**src/rtl/status_handshake_tx_if.sv**
```systemverilog
// Bundle for the FPGA->Pico status link: local valid/ready strobe plus the
// board-side nibble, REQ and asynchronous ACK.
interface status_handshake_tx_if #(
  parameter int DATA_WIDTH = 4
) ();
  logic                  tx_valid;
  logic [DATA_WIDTH-1:0] tx_data;
  logic                  tx_ready;
  logic                  tx_done;
  logic                  tx_timeout;
  logic [DATA_WIDTH-1:0] data_out;
  logic                  req_out;
  logic                  ack_in;

  // Driven by the filter FSM / board model.
  modport master (
    output tx_valid, tx_data, ack_in,
    input  tx_ready, tx_done, tx_timeout, data_out, req_out
  );

  // The transmitter itself.
  modport slave (
    input  tx_valid, tx_data, ack_in,
    output tx_ready, tx_done, tx_timeout, data_out, req_out
  );
endinterface

```
**src/rtl/status_handshake_tx.sv**
```systemverilog
// Four-phase REQ/ACK transmitter: sends one status nibble per transfer to the
// Pico, with setup delay, ACK synchronizer and per-state timeout recovery.
module status_handshake_tx #(
  parameter int DATA_WIDTH     = 4,
  parameter int SETUP_CYCLES   = 2,
  parameter int TIMEOUT_CYCLES = 25_000,
  parameter int SYNC_STAGES    = 2
) (
  input logic                  clk,
  input logic                  reset,
  status_handshake_tx_if.slave bus
);

  localparam int TW = $clog2(TIMEOUT_CYCLES + 1);
  localparam logic [TW-1:0] SETUP_LAST = TW'(SETUP_CYCLES);
  localparam logic [TW-1:0] TO_LAST    = TW'(TIMEOUT_CYCLES - 1);
  localparam logic [TW-1:0] TIMER_SAT  = TW'(TIMEOUT_CYCLES);

  typedef enum logic [2:0] {
    S_IDLE,
    S_SETUP,
    S_WAIT_ACK,
    S_WAIT_REL,
    S_RECOVER
  } state_t;

  state_t                  r_state;
  logic [TW-1:0]           r_timer;
  logic [SYNC_STAGES-1:0]  r_sync;
  logic [DATA_WIDTH-1:0]   r_data;
  logic                    r_req;
  logic                    r_done;
  logic                    r_timeout;

  logic w_ack_sync;
  logic w_ready;
  logic w_to_hit;

  assign w_ack_sync = r_sync[SYNC_STAGES-1];
  assign w_ready    = (r_state == S_IDLE) && !w_ack_sync;
  assign w_to_hit   = (r_timer == TO_LAST);

  assign bus.tx_ready   = w_ready;
  assign bus.tx_done    = r_done;
  assign bus.tx_timeout = r_timeout;
  assign bus.data_out   = r_data;
  assign bus.req_out    = r_req;

  always_ff @(posedge clk) begin
    if (reset) begin
      r_state   <= S_IDLE;
      r_timer   <= '0;
      r_sync    <= '0;
      r_data    <= '0;
      r_req     <= 1'b0;
      r_done    <= 1'b0;
      r_timeout <= 1'b0;
    end else begin
      r_sync    <= {r_sync[SYNC_STAGES-2:0], bus.ack_in};
      r_done    <= 1'b0;
      r_timeout <= 1'b0;
      // Saturating count; every transition below overrides it with a clear.
      if (r_state != S_IDLE && r_timer != TIMER_SAT) begin
        r_timer <= r_timer + TW'(1);
      end
      case (r_state)
        S_IDLE: begin
          if (bus.tx_valid && w_ready) begin
            r_data  <= bus.tx_data;
            r_timer <= '0;
            r_state <= S_SETUP;
          end
        end
        S_SETUP: begin
          // REQ rises SETUP_CYCLES+1 edges after the accept edge.
          if (r_timer == SETUP_LAST) begin
            r_req   <= 1'b1;
            r_timer <= '0;
            r_state <= S_WAIT_ACK;
          end
        end
        S_WAIT_ACK: begin
          if (w_ack_sync) begin
            r_req   <= 1'b0;
            r_timer <= '0;
            r_state <= S_WAIT_REL;
          end else if (w_to_hit) begin
            r_req     <= 1'b0;
            r_timeout <= 1'b1;
            r_timer   <= '0;
            r_state   <= S_RECOVER;
          end
        end
        S_WAIT_REL: begin
          if (!w_ack_sync) begin
            r_done  <= 1'b1;
            r_timer <= '0;
            r_state <= S_IDLE;
          end else if (w_to_hit) begin
            r_timeout <= 1'b1;
            r_timer   <= '0;
            r_state   <= S_RECOVER;
          end
        end
        S_RECOVER: begin
          if (!w_ack_sync || w_to_hit) begin
            r_timer <= '0;
            r_state <= S_IDLE;
          end
        end
        default: begin
          r_req   <= 1'b0;
          r_timer <= '0;
          r_state <= S_IDLE;
        end
      endcase
    end
  end

endmodule

```
**src/flat_wrapper.sv**
```systemverilog
// flat-port wrapper written by rule: the top's interface ports become plain ports
module status_handshake_tx_flat 
#(
  parameter int DATA_WIDTH     = 4,
  parameter int SETUP_CYCLES   = 2,
  parameter int TIMEOUT_CYCLES = 25_000,
  parameter int SYNC_STAGES    = 2
)
  (clk, reset, bus_tx_valid, bus_tx_data, bus_ack_in, bus_tx_ready, bus_tx_done, bus_tx_timeout, bus_data_out, bus_req_out);
  status_handshake_tx_if #(.DATA_WIDTH(DATA_WIDTH)) bus_i ();
  input logic clk;
  input logic reset;
  input wire logic [$bits(bus_i.tx_valid)-1:0] bus_tx_valid;
  input wire logic [$bits(bus_i.tx_data)-1:0] bus_tx_data;
  input wire logic [$bits(bus_i.ack_in)-1:0] bus_ack_in;
  output wire logic [$bits(bus_i.tx_ready)-1:0] bus_tx_ready;
  output wire logic [$bits(bus_i.tx_done)-1:0] bus_tx_done;
  output wire logic [$bits(bus_i.tx_timeout)-1:0] bus_tx_timeout;
  output wire logic [$bits(bus_i.data_out)-1:0] bus_data_out;
  output wire logic [$bits(bus_i.req_out)-1:0] bus_req_out;
  assign bus_i.tx_valid = bus_tx_valid;
  assign bus_i.tx_data = bus_tx_data;
  assign bus_i.ack_in = bus_ack_in;
  assign bus_tx_ready = bus_i.tx_ready;
  assign bus_tx_done = bus_i.tx_done;
  assign bus_tx_timeout = bus_i.tx_timeout;
  assign bus_data_out = bus_i.data_out;
  assign bus_req_out = bus_i.req_out;
  status_handshake_tx #(.DATA_WIDTH(DATA_WIDTH), .SETUP_CYCLES(SETUP_CYCLES), .TIMEOUT_CYCLES(TIMEOUT_CYCLES), .SYNC_STAGES(SYNC_STAGES)) u_core (.clk(clk), .reset(reset), .bus(bus_i));
endmodule
```
**config.mk**
```make
export PLATFORM = ihp-sg13g2
export DESIGN_NAME = status_handshake_tx_flat
export DESIGN_NICKNAME = d
export VERILOG_FILES = /design/src/rtl/status_handshake_tx_if.sv /design/src/rtl/status_handshake_tx.sv /design/src/flat_wrapper.sv
export SDC_FILE = /design/constraint.sdc
export NUM_CORES = 1
export LEC_CHECK = 0
export BUFFER_PORTS_ARGS = -buffer_cell sg13g2_buf_2
export CAP_MARGIN = 25
export CORE_MARGIN = 25
export CORE_UTILIZATION = 48
export DETAILED_ROUTE_END_ITERATION = 8
export MAX_ROUTING_LAYER = Metal4
export PLACE_DENSITY = 0.74
export SLEW_MARGIN = 40
export SYNTH_ARGS = -nofsm -noshare
export SYNTH_HDL_FRONTEND = slang
export SYNTH_SLANG_ARGS = --single-unit
export TNS_END_PERCENT = 10
```
**constraint.sdc**
```tcl
create_clock -name clk -period 1.5 [get_ports clk]
set_input_delay 0 -clock clk [delete_from_list [all_inputs] [get_ports clk]]
set_output_delay 0 -clock clk [all_outputs]
set_load 0.1 [all_outputs]
```
==> impl_metrics.csv, run 1 <==
group,metric,value,unit
outcome,status,"complete, no violations",
drt,post_drt_wl_per_cell,19.8,um
global_route,grt_pass1_wl,8.09,mm
floorplan,pin_count,16,
timing,clock_skew,0.0103,ns
drt,wl,4.79,mm
drt,drc,0,
layout,postLayoutCellArea,0.00340,mm2
cts,cts_inserted_buffers,5,
global_route,grt_util_all_layers,6.16,%
synthesis,ys.flop_type,"dfrbpq_1",
synthesis,synth_top_area_share,46.2,%
cts,root_buffer,"buf_4",
timing,rsz0062_at_grt,"no",
drt,route.metal4.wl,94,um
cts,cts.sinks,27,
timing,fin_crit,1.34,ns
floorplan,initial_core_util,49.6,%
placed_design,place.gp.congestion,0.589,
worst_setup_path,crit_fanout,7,
power,power_density,446,mW/mm2
worst_setup_path,start_kind,"flop",
layout,finalNetCount,251,
power,power,1.52,mW
min_path,holdPathStages,4,
drt,vias,1376,
drt,metal3_length,2.05,mm
min_path,hp-class,"in2reg",
synthesis,syn_avg_cell_area,15.7,um2
cts,clk_pin_slew_worst_paths,0.06,ns
cts,worst_skew_pair.late_latency,0.20,ns
synthesis,yosys_warnings,1,
cts,cts.path.max_buffers,2,
power,vdd_drop_max,0.00419,V
drt,post_drt_via_cell_ratio,5.69,
drt,wl_metal2,2.64,mm
worst_setup_path,r2r_cells,5,
synthesis,synth_area,0.00286,mm2
drt,initialDrtViolationCount,76,
layout,final_layout_size_suffix_gt1_share,10.7,%
floorplan,dieArea,0.0162,mm2
global_route,grt_overflow_total,0,
run,drv_cap,0,
timing,setup_viol,0,
timing,relSlewSlack,90.5,%
floorplan,fp.coreArea,0.00577,mm2
synthesis,yosysSeqAreaShare,46.2,%
floorplan,tap_cells,0,
layout,post-route-util,59.0,%
cts,h-tree-depth,2,
cts,cts_tree,"done",
floorplan,die_w,127,um
layout,num_antenna_cells,0,
timing,whs,0.131,ns
global_route,grt_max_degree,9,
timing,worst_slew_pin_slew,0.237,ns
floorplan,fp.dieH,127,um
global_route,antenna_found_initial,0,
cts,cts_setup_buffers,0,
cts,ctsResizeCount,0,
cts,cts_hold_buf,7,
timing,setup_tns,0,ns
timing,hold_viol_final,0,
timing,slew_viol_final,0,
timing,finalCritPeriodShare,89.2,%
worst_setup_path,cp-end-kind,"flop",
placed_design,hpwl,3.75,mm
worst_setup_path,arrival,1.42,ns
global_route,grt_pass1_vias,1417,
layout,final_cell_mix,"dfrbpq_1 (27), tiehi (27), nand2_1 (16)",
drt,drt.antenna.violating_nets,0,
synthesis,ys_types,33,
synthesis,synthCells,182,
placed_design,portBuffers,15,
layout,area_growth,18.9,%
synthesis,synth_top_area_cell,"dfrbpq_1",
worst_setup_path,crit_type,"reg2reg",
worst_setup_path,crit_required,1.58,ns
synthesis,synth-seq-cells,27,
timing,max_freq,748,MHz
timing,fanout_violations,0,
drt,dr.pass1.iters,4,
power,power_leakage,160,nW
synthesis,synth_area_leaders,"dfrbpq_1 (46%), xnor2_1 (5.1%), a21oi_1 (4.8%)",
placed_design,placed_area,0.00321,mm2
floorplan,num_rows,20,
[registers in the layout, summed over array words and instances, names as in the netlist]
register	flops
u_core.bus.tx_done	1
u_core.r_sync	2
u_core.bus.data_out	4
u_core.bus.req_out	1
u_core.r_timer	15
u_core.r_state	3
u_core.bus.tx_timeout	1
[path summary, 6_finish.rpt]
| path | slack, ns | to | from |
|---|---|---|---|
| hold / removal | 0.13 | u_core.bus.data_out[1]$_SDFFE_PP0P_ | bus_tx_valid |
| setup / recovery | 0.16 | u_core.r_timer[13]$_SDFF_PP0_ | u_core.r_timer[10]$_SDFF_PP0_ |
| hold reg to reg | 0.27 | u_core.r_sync[1]$_SDFF_PP0_ | u_core.r_sync[0]$_SDFF_PP0_ |
| setup reg to reg | 0.16 | u_core.r_timer[13]$_SDFF_PP0_ | u_core.r_timer[10]$_SDFF_PP0_ |
[critical path, stage by stage (launching register included)]
cell and delay [ns]:
dfrbpq_1 0.23, nor4_2 0.23, nand4_1 0.25, o21ai_1 0.19, a22oi_1 0.21, and2_1 0.11
[through the flow]
| step | setup slack [ns] | cells |
|---|---|---|
| after floorplan | 0.381 | 208 |
| after global placement | 0.256 | 229 |
| after detailed placement | 0.216 | 229 |
| after CTS | 0.182 | 242 |
| after global routing | 0.00667 | 242 |
| final | 0.162 | 242 |
[final cells by class]
cell class,count,area [um2]
clock buffers,5,72.6
tie cells,27,196
inverters,4,21.8
clock inverters,1,5.44
flip-flops and latches,27,1320
multi-input cells,142,1430
fillers,329,2370
repair buffers,36,352
[cell usage after synthesis, types with 2 or more instances]
master     n
a21o_1     3
a21oi_1   15
a22oi_1    2
and2_1    15
and3_1     2
and4_1     3
buf_1      5
buf_2      2
dfrbpq_1  27
inv_1      4
nand2_1   16
nand2b_1   6
nand3_1   12
nand4_1    8
nor2_1    11
nor2b_1    8
nor3_1     2
nor3_2     2
nor4_1     4
o21ai_1    9
or4_1      2
xnor2_1   10
xor2_1     4
[logic make-up (layout without fill, tap and decap cells)]
logic type | Yosys count | count (layout) | synth area share, %
DFF | 27 | 27 | 46.2
AOI/OAI and AO/OA | 30 | 30 | 10.2
buffers and inverters | 12 | 46 | 3.49
xor gates and xnor gates | 14 | 14 | 7.10
other | 1 | 27 | 0.253
and+or+nand+nor | 98 | 98 | 32.8
[where the power goes]
| group | switching [mW] | total [mW] | internal, mW |
|---|---|---|---|
| clock network | 0.157 | 0.282 | 0.126 |
| registers | 0.0129 | 1.01 | 1.00 |
| logic | 0.152 | 0.222 | 0.0697 |
[per-layer routing]
layer | vias up | GRT usage (%) | part of all wire [%]
Metal1 | 749 | - | -
Metal2 | 607 | 11.3 | 55
Metal3 | 20 | 6.94 | 43
Metal4 | 0 | 0 | 2.0
Metal5 | - | - | 0
No activity file was read; power rests on OpenSTA's default activity.
==> inputs of run 2 (changes only) <==
--- a/config.mk
+++ b/config.mk
@@ -10,6 +10,7 @@
 export CORE_MARGIN = 25
 export CORE_UTILIZATION = 48
 export DETAILED_ROUTE_END_ITERATION = 8
+export GPL_TIMING_DRIVEN = 0
 export MAX_ROUTING_LAYER = Metal4
 export PLACE_DENSITY = 0.74
 export SLEW_MARGIN = 40
==> impl_metrics.csv, run 2 (synthesis results as in run 1) <==
group,metric,value,unit
outcome,status,"complete, no violations",
layout,postLayoutCellArea,0.00341,mm2
cts,worst_skew_pair.late_latency,0.20,ns
min_path,hp-class,"in2reg",
timing,hold_viol_final,0,
timing,setup_tns,0,ns
layout,post-route-util,59.1,%
drt,post_drt_wl_per_cell,20.6,um
global_route,grt_util_all_layers,6.33,%
power,power_density,446,mW/mm2
power,power,1.52,mW
timing,rsz0062_at_grt,"no",
drt,initialDrtViolationCount,76,
drt,dr.pass1.iters,4,
timing,clock_skew,0.00889,ns
timing,setup_viol,0,
cts,cts.path.max_buffers,2,
cts,cts_tree,"done",
timing,fanout_violations,0,
floorplan,die_w,127,um
layout,top_register,"u_core.r_timer",
placed_design,place.gp.congestion,0.589,
worst_setup_path,crit_start,"u_core.r_sync[1]$_SDFF_PP0_",
cts,clk_pin_slew_worst_paths,0.05,ns
placed_design,placed_area,0.00324,mm2
worst_setup_path,r2r_slack,0.16,ns
timing,max_freq,747,MHz
worst_setup_path,arrival,1.39,ns
placed_design,hpwl,3.80,mm
layout,final_cell_mix,"dfrbpq_1 (27), tiehi (27), buf_2 (19)",
global_route,antenna_found_initial,0,
min_path,hp-start,"bus_tx_data[2]",
layout,final_cell_count_no_fill,242,
floorplan,fp.coreArea,0.00577,mm2
timing,fin_crit,1.34,ns
drt,wl,4.98,mm
timing,relSlewSlack,88.9,%
worst_setup_path,crit_required,1.55,ns
timing,finalCritPeriodShare,89.2,%
layout,num_antenna_cells,0,
layout,final_layout_size_suffix_gt1_share,13.2,%
layout,fillers,349,
cts,cts.sinks,27,
placed_design,dp_cells,230,
timing,worst_slew_pin_slew,0.279,ns
global_route,grt_max_degree,9,
worst_setup_path,start_kind,"flop",
power,power_leakage,157,nW
drt,vias,1391,
worst_setup_path,regToRegStartpoint,"u_core.r_sync[1]$_SDFF_PP0_",
drt,post_drt_via_cell_ratio,5.75,
timing,slew_viol_final,0,
floorplan,fp.dieH,127,um
drt,drc,0,
placed_design,portBuffers,15,
global_route,grt_overflow_total,0,
drt,drt.antenna.violating_nets,0,
cts,root_buffer,"buf_4",
global_route,grt_pass1_vias,1398,
run,drv_cap,0,
floorplan,num_rows,20,
worst_setup_path,crit_fanout,8,
layout,area_growth,19.0,%
layout,finalNetCount,251,
cts,h-tree-depth,2,
power,vdd_drop_max,0.00321,V
floorplan,pin_count,16,
layout,largest_register_ffs,15,
floorplan,tap_cells,0,
floorplan,dieArea,0.0162,mm2
worst_setup_path,crit_type,"reg2reg",
cts,cts_inserted_buffers,5,
worst_setup_path,cp-end-kind,"flop",
global_route,grt_pass1_wl,8.22,mm
floorplan,initial_core_util,49.6,%
## run 2: cell types whose count changed in the layout (fill, tap and decap cells not counted)
cell,before,now
buf_2,15,19
buf_4,5,6
buf_1,14,11
buf_8,0,1
dlygate4sd3_1,7,4
## run 2: worst max-delay path, stage by stage, from the launching register on
cell and delay [ns]:
dfrbpq_1 0.21, buf_1 0.10, buf_1 0.16, nor2b_1 0.22, nor2_1 0.15, nor2_1 0.09
nand2_1 0.10, nor4_1 0.17
## run 2: per-stage QoR
step / setup slack (ns) / hold WS (ns)
finish: 0.161 / 0.00571
global route: 0.00690 / 0.00354
CTS: 0.0442 / 0.00300
detailed placement: 0.0694 / 0.163
global placement: 0.152 / 0.154
floorplan: 0.381 / 0.0901
## run 2: cell type report
class / instances / area, um2 / area share (%)
tie cells: 27 / 196 / 5.75
clock buffers: 5 / 72.6 / 2.13
repair buffers: 28 / 278 / 8.15
multi-input cells: 142 / 1430 / 42.1
inverters: 4 / 21.8 / 0.639
plain buffers: 8 / 78.0 / 2.29
flip-flops and latches: 27 / 1320 / 38.8
clock inverters: 1 / 5.44 / 0.160
## run 2: power by group
part | switching, mW | internal [mW]
combinational | 0.159 | 0.0717
clock | 0.150 | 0.125
sequential | 0.0109 | 1.00
total | 0.320 | 1.20
## run 2: repair_timing
item                                    in CTS  in global routing
endpoints found under the setup margin       0                 13
gates resized for setup                      0                  1
endpoints found under the hold margin        4                  0
setup buffers                                0                  2
hold buffers                                 4                  0
## run 2: per-layer routing
| layer | GRT usage [%] | up-vias | wire length [um] |
|---|---|---|---|
| Metal1 | - | 746 | - |
| Metal2 | 12.2 | 626 | 2840 |
| Metal3 | 6.72 | 19 | 2040 |
| Metal4 | 0 | 0 | 107 |
| Metal5 | - | - | 0 |
## run 2: final timing paths
check,to,cells past startpoint
worst min-delay path,u_core.bus.data_out[2]$_SDFFE_PP0P_,3
worst min register to register,u_core.r_sync[1]$_SDFF_PP0_,1
worst max-delay path,u_core.r_state[1]$_SDFFE_PP0P_,7
worst max register to register,u_core.r_state[1]$_SDFFE_PP0P_,7
==> inputs of run 3 (changes only) <==
--- a/config.mk
+++ b/config.mk
@@ -13,6 +13,7 @@
 export GPL_TIMING_DRIVEN = 0
 export MAX_ROUTING_LAYER = Metal4
 export PLACE_DENSITY = 0.74
+export RECOVER_POWER = 100
 export SLEW_MARGIN = 40
 export SYNTH_ARGS = -nofsm -noshare
 export SYNTH_HDL_FRONTEND = slang
==> impl_metrics.csv, run 3 (synthesis results as in run 1) <==
group,metric,value,unit
drt,drc,0,
timing,setup_ws,0.163,ns
timing,setup_tns,0,ns
layout,top_register,"u_core.r_timer",
cts,cts_tree,"done",
worst_setup_path,r2r_slack,0.16,ns
drt,initialDrtViolationCount,88,
drt,dr.pass1.iters,4,
layout,num_antenna_cells,0,
timing,max_freq,748,MHz
timing,whs,0.00590,ns
power,power_leakage,157,nW
drt,post_drt_via_cell_ratio,5.71,
placed_design,placed_area,0.00324,mm2
global_route,grt_pass1_vias,1398,
placed_design,hpwl,3.80,mm
cts,cts.sinks,27,
power,power_density,448,mW/mm2
timing,fanout_violations,0,
layout,postLayoutCellArea,0.00338,mm2
worst_setup_path,crit_fanout,8,
layout,seq_area,0.00132,mm2
min_path,hp-class,"in2reg",
worst_setup_path,crit_required,1.55,ns
worst_setup_path,r2r_cells,7,
timing,clock_skew,0.00863,ns
drt,vias,1383,
min_path,hold_path_end,"u_core.bus.data_out[2]$_SDFFE_PP0P_",
global_route,grt_max_degree,9,
floorplan,fp.coreArea,0.00577,mm2
cts,root_buffer,"buf_4",
layout,area_growth,18.1,%
floorplan,tap_cells,0,
timing,hold_viol_final,0,
worst_setup_path,arrival,1.38,ns
global_route,grt_overflow_total,0,
cts,h-tree-depth,2,
timing,worst_slew_pin_slew,0.431,ns
drt,post_drt_wl_per_cell,20.6,um
placed_design,place_ws,0.0694,ns
timing,relSlewSlack,82.8,%
layout,final_cell_mix,"dfrbpq_1 (27), tiehi (27), buf_1 (21)",
min_path,hp-start,"bus_tx_data[2]",
floorplan,dieArea,0.0162,mm2
cts,worst_skew_pair.late_latency,0.20,ns
global_route,grt_pass1_wl,8.22,mm
layout,multi_input_area,0.00143,mm2
worst_setup_path,crit_type,"reg2reg",
floorplan,initial_core_util,49.6,%
cts,cts.path.max_buffers,2,
layout,fillers,351,
placed_design,portBuffers,15,
timing,rsz0062_at_grt,"no",
timing,finalCritPeriodShare,89.1,%
floorplan,fp.dieH,127,um
cts,cts_inserted_buffers,5,
timing,slew_viol_final,0,
outcome,status,"complete, no violations",
global_route,antenna_found_initial,0,
placed_design,place.gp.congestion,0.589,
timing,setup_viol,0,
layout,largest_register_ffs,15,
global_route,grt_util_all_layers,6.33,%
worst_setup_path,regToRegStartpoint,"u_core.r_sync[1]$_SDFF_PP0_",
floorplan,num_rows,20,
floorplan,die_w,127,um
worst_setup_path,r2r-end,"u_core.r_state[1]$_SDFFE_PP0P_",
power,vdd_drop_max,0.00321,V
floorplan,pin_count,16,
drt,wl,4.98,mm
min_path,holdPathStages,3,
worst_setup_path,start_kind,"flop",
timing,fin_crit,1.34,ns
layout,finalNetCount,251,
layout,final_layout_size_suffix_gt1_share,8.68,%
worst_setup_path,cp-end-kind,"flop",
drt,drt.antenna.violating_nets,0,
run,drv_cap,0,
cts,clk_pin_slew_worst_paths,0.05,ns
-- run 3: changes by cell type in the layout (fill, tap and decap cells not counted) --
cell	previous run	this run
and3_2	1	0
buf_8	1	0
and3_1	2	3
buf_4	6	7
buf_2	19	9
buf_1	11	21
-- run 3: power by group --
part | internal, mW | switching, mW | total (mW)
clock | 0.125 | 0.150 | 0.276
sequential | 1.00 | 0.0108 | 1.01
combinational | 0.0664 | 0.159 | 0.225
total | 1.19 | 0.320 | 1.51
-- run 3: worst max path at each step --
stage | slack, ns | depth (start not counted) | endpoint | startpoint
after global placement | 0.15 | 5 | u_core.r_timer[5]$_SDFF_PP0_ | u_core.r_timer[10]$_SDFF_PP0_
after CTS | 0.04 | 7 | u_core.r_timer[5]$_SDFF_PP0_ | u_core.r_timer[5]$_SDFF_PP0_
final | 0.16 | 7 | u_core.r_state[1]$_SDFFE_PP0P_ | u_core.r_sync[1]$_SDFF_PP0_
after floorplan | 0.38 | 5 | u_core.r_timer[13]$_SDFF_PP0_ | u_core.r_timer[10]$_SDFF_PP0_
after detailed placement | 0.07 | 7 | u_core.r_timer[5]$_SDFF_PP0_ | u_core.r_timer[5]$_SDFF_PP0_
after global routing | 0.007 | 7 | u_core.r_state[1]$_SDFFE_PP0P_ | u_core.r_sync[1]$_SDFF_PP0_
-- run 3: metal layers --
layer	global-route usage, %	routed length, um	up-vias
Metal5	-	0	-
Metal4	0	96	0
Metal3	6.72	2020	19
Metal2	12.2	2860	618
Metal1	-	-	746
-- run 3: timing repair --
| action | 4_1_cts | 5_1_grt |
|---|---|---|
| endpoints found under the hold margin | 4 | 0 |
| setup endpoints to repair | 0 | 13 |
| resized for setup | 0 | 1 |
| setup buffers | 0 | 2 |
| hold buffers | 4 | 0 |
-- run 3: cell type report --
cell class	instances	share of cell area, %
Timing Repair Buffer	28	7.78
Tie cell	27	5.80
Sequential cell	27	39.1
Inverter	4	0.644
Clock inverter	1	0.161
Buffer	8	1.93
Multi-Input combinational cell	142	42.4
Clock buffer	5	2.15
-- run 3: worst max-delay path: stages, from the launching register on --
cell and delay, ns:
dfrbpq_1 0.21, buf_1 0.10, buf_1 0.15, nor2b_1 0.22, nor2_1 0.15, nor2_1 0.09
nand2_1 0.10, nor4_1 0.17
-- run 3: per-stage QoR --
| step | util (%) | total power, mW | cells |
|---|---|---|---|
| after CTS | 58.6 | 1.52 | 240 |
| final | 58.6 | 1.51 | 242 |
| after global placement | 55.3 | 1.23 | 223 |
| after floorplan | - | 1.19 | 208 |
| after global routing | 58.6 | 1.57 | 242 |
| after detailed placement | 56.1 | 1.24 | 230 |
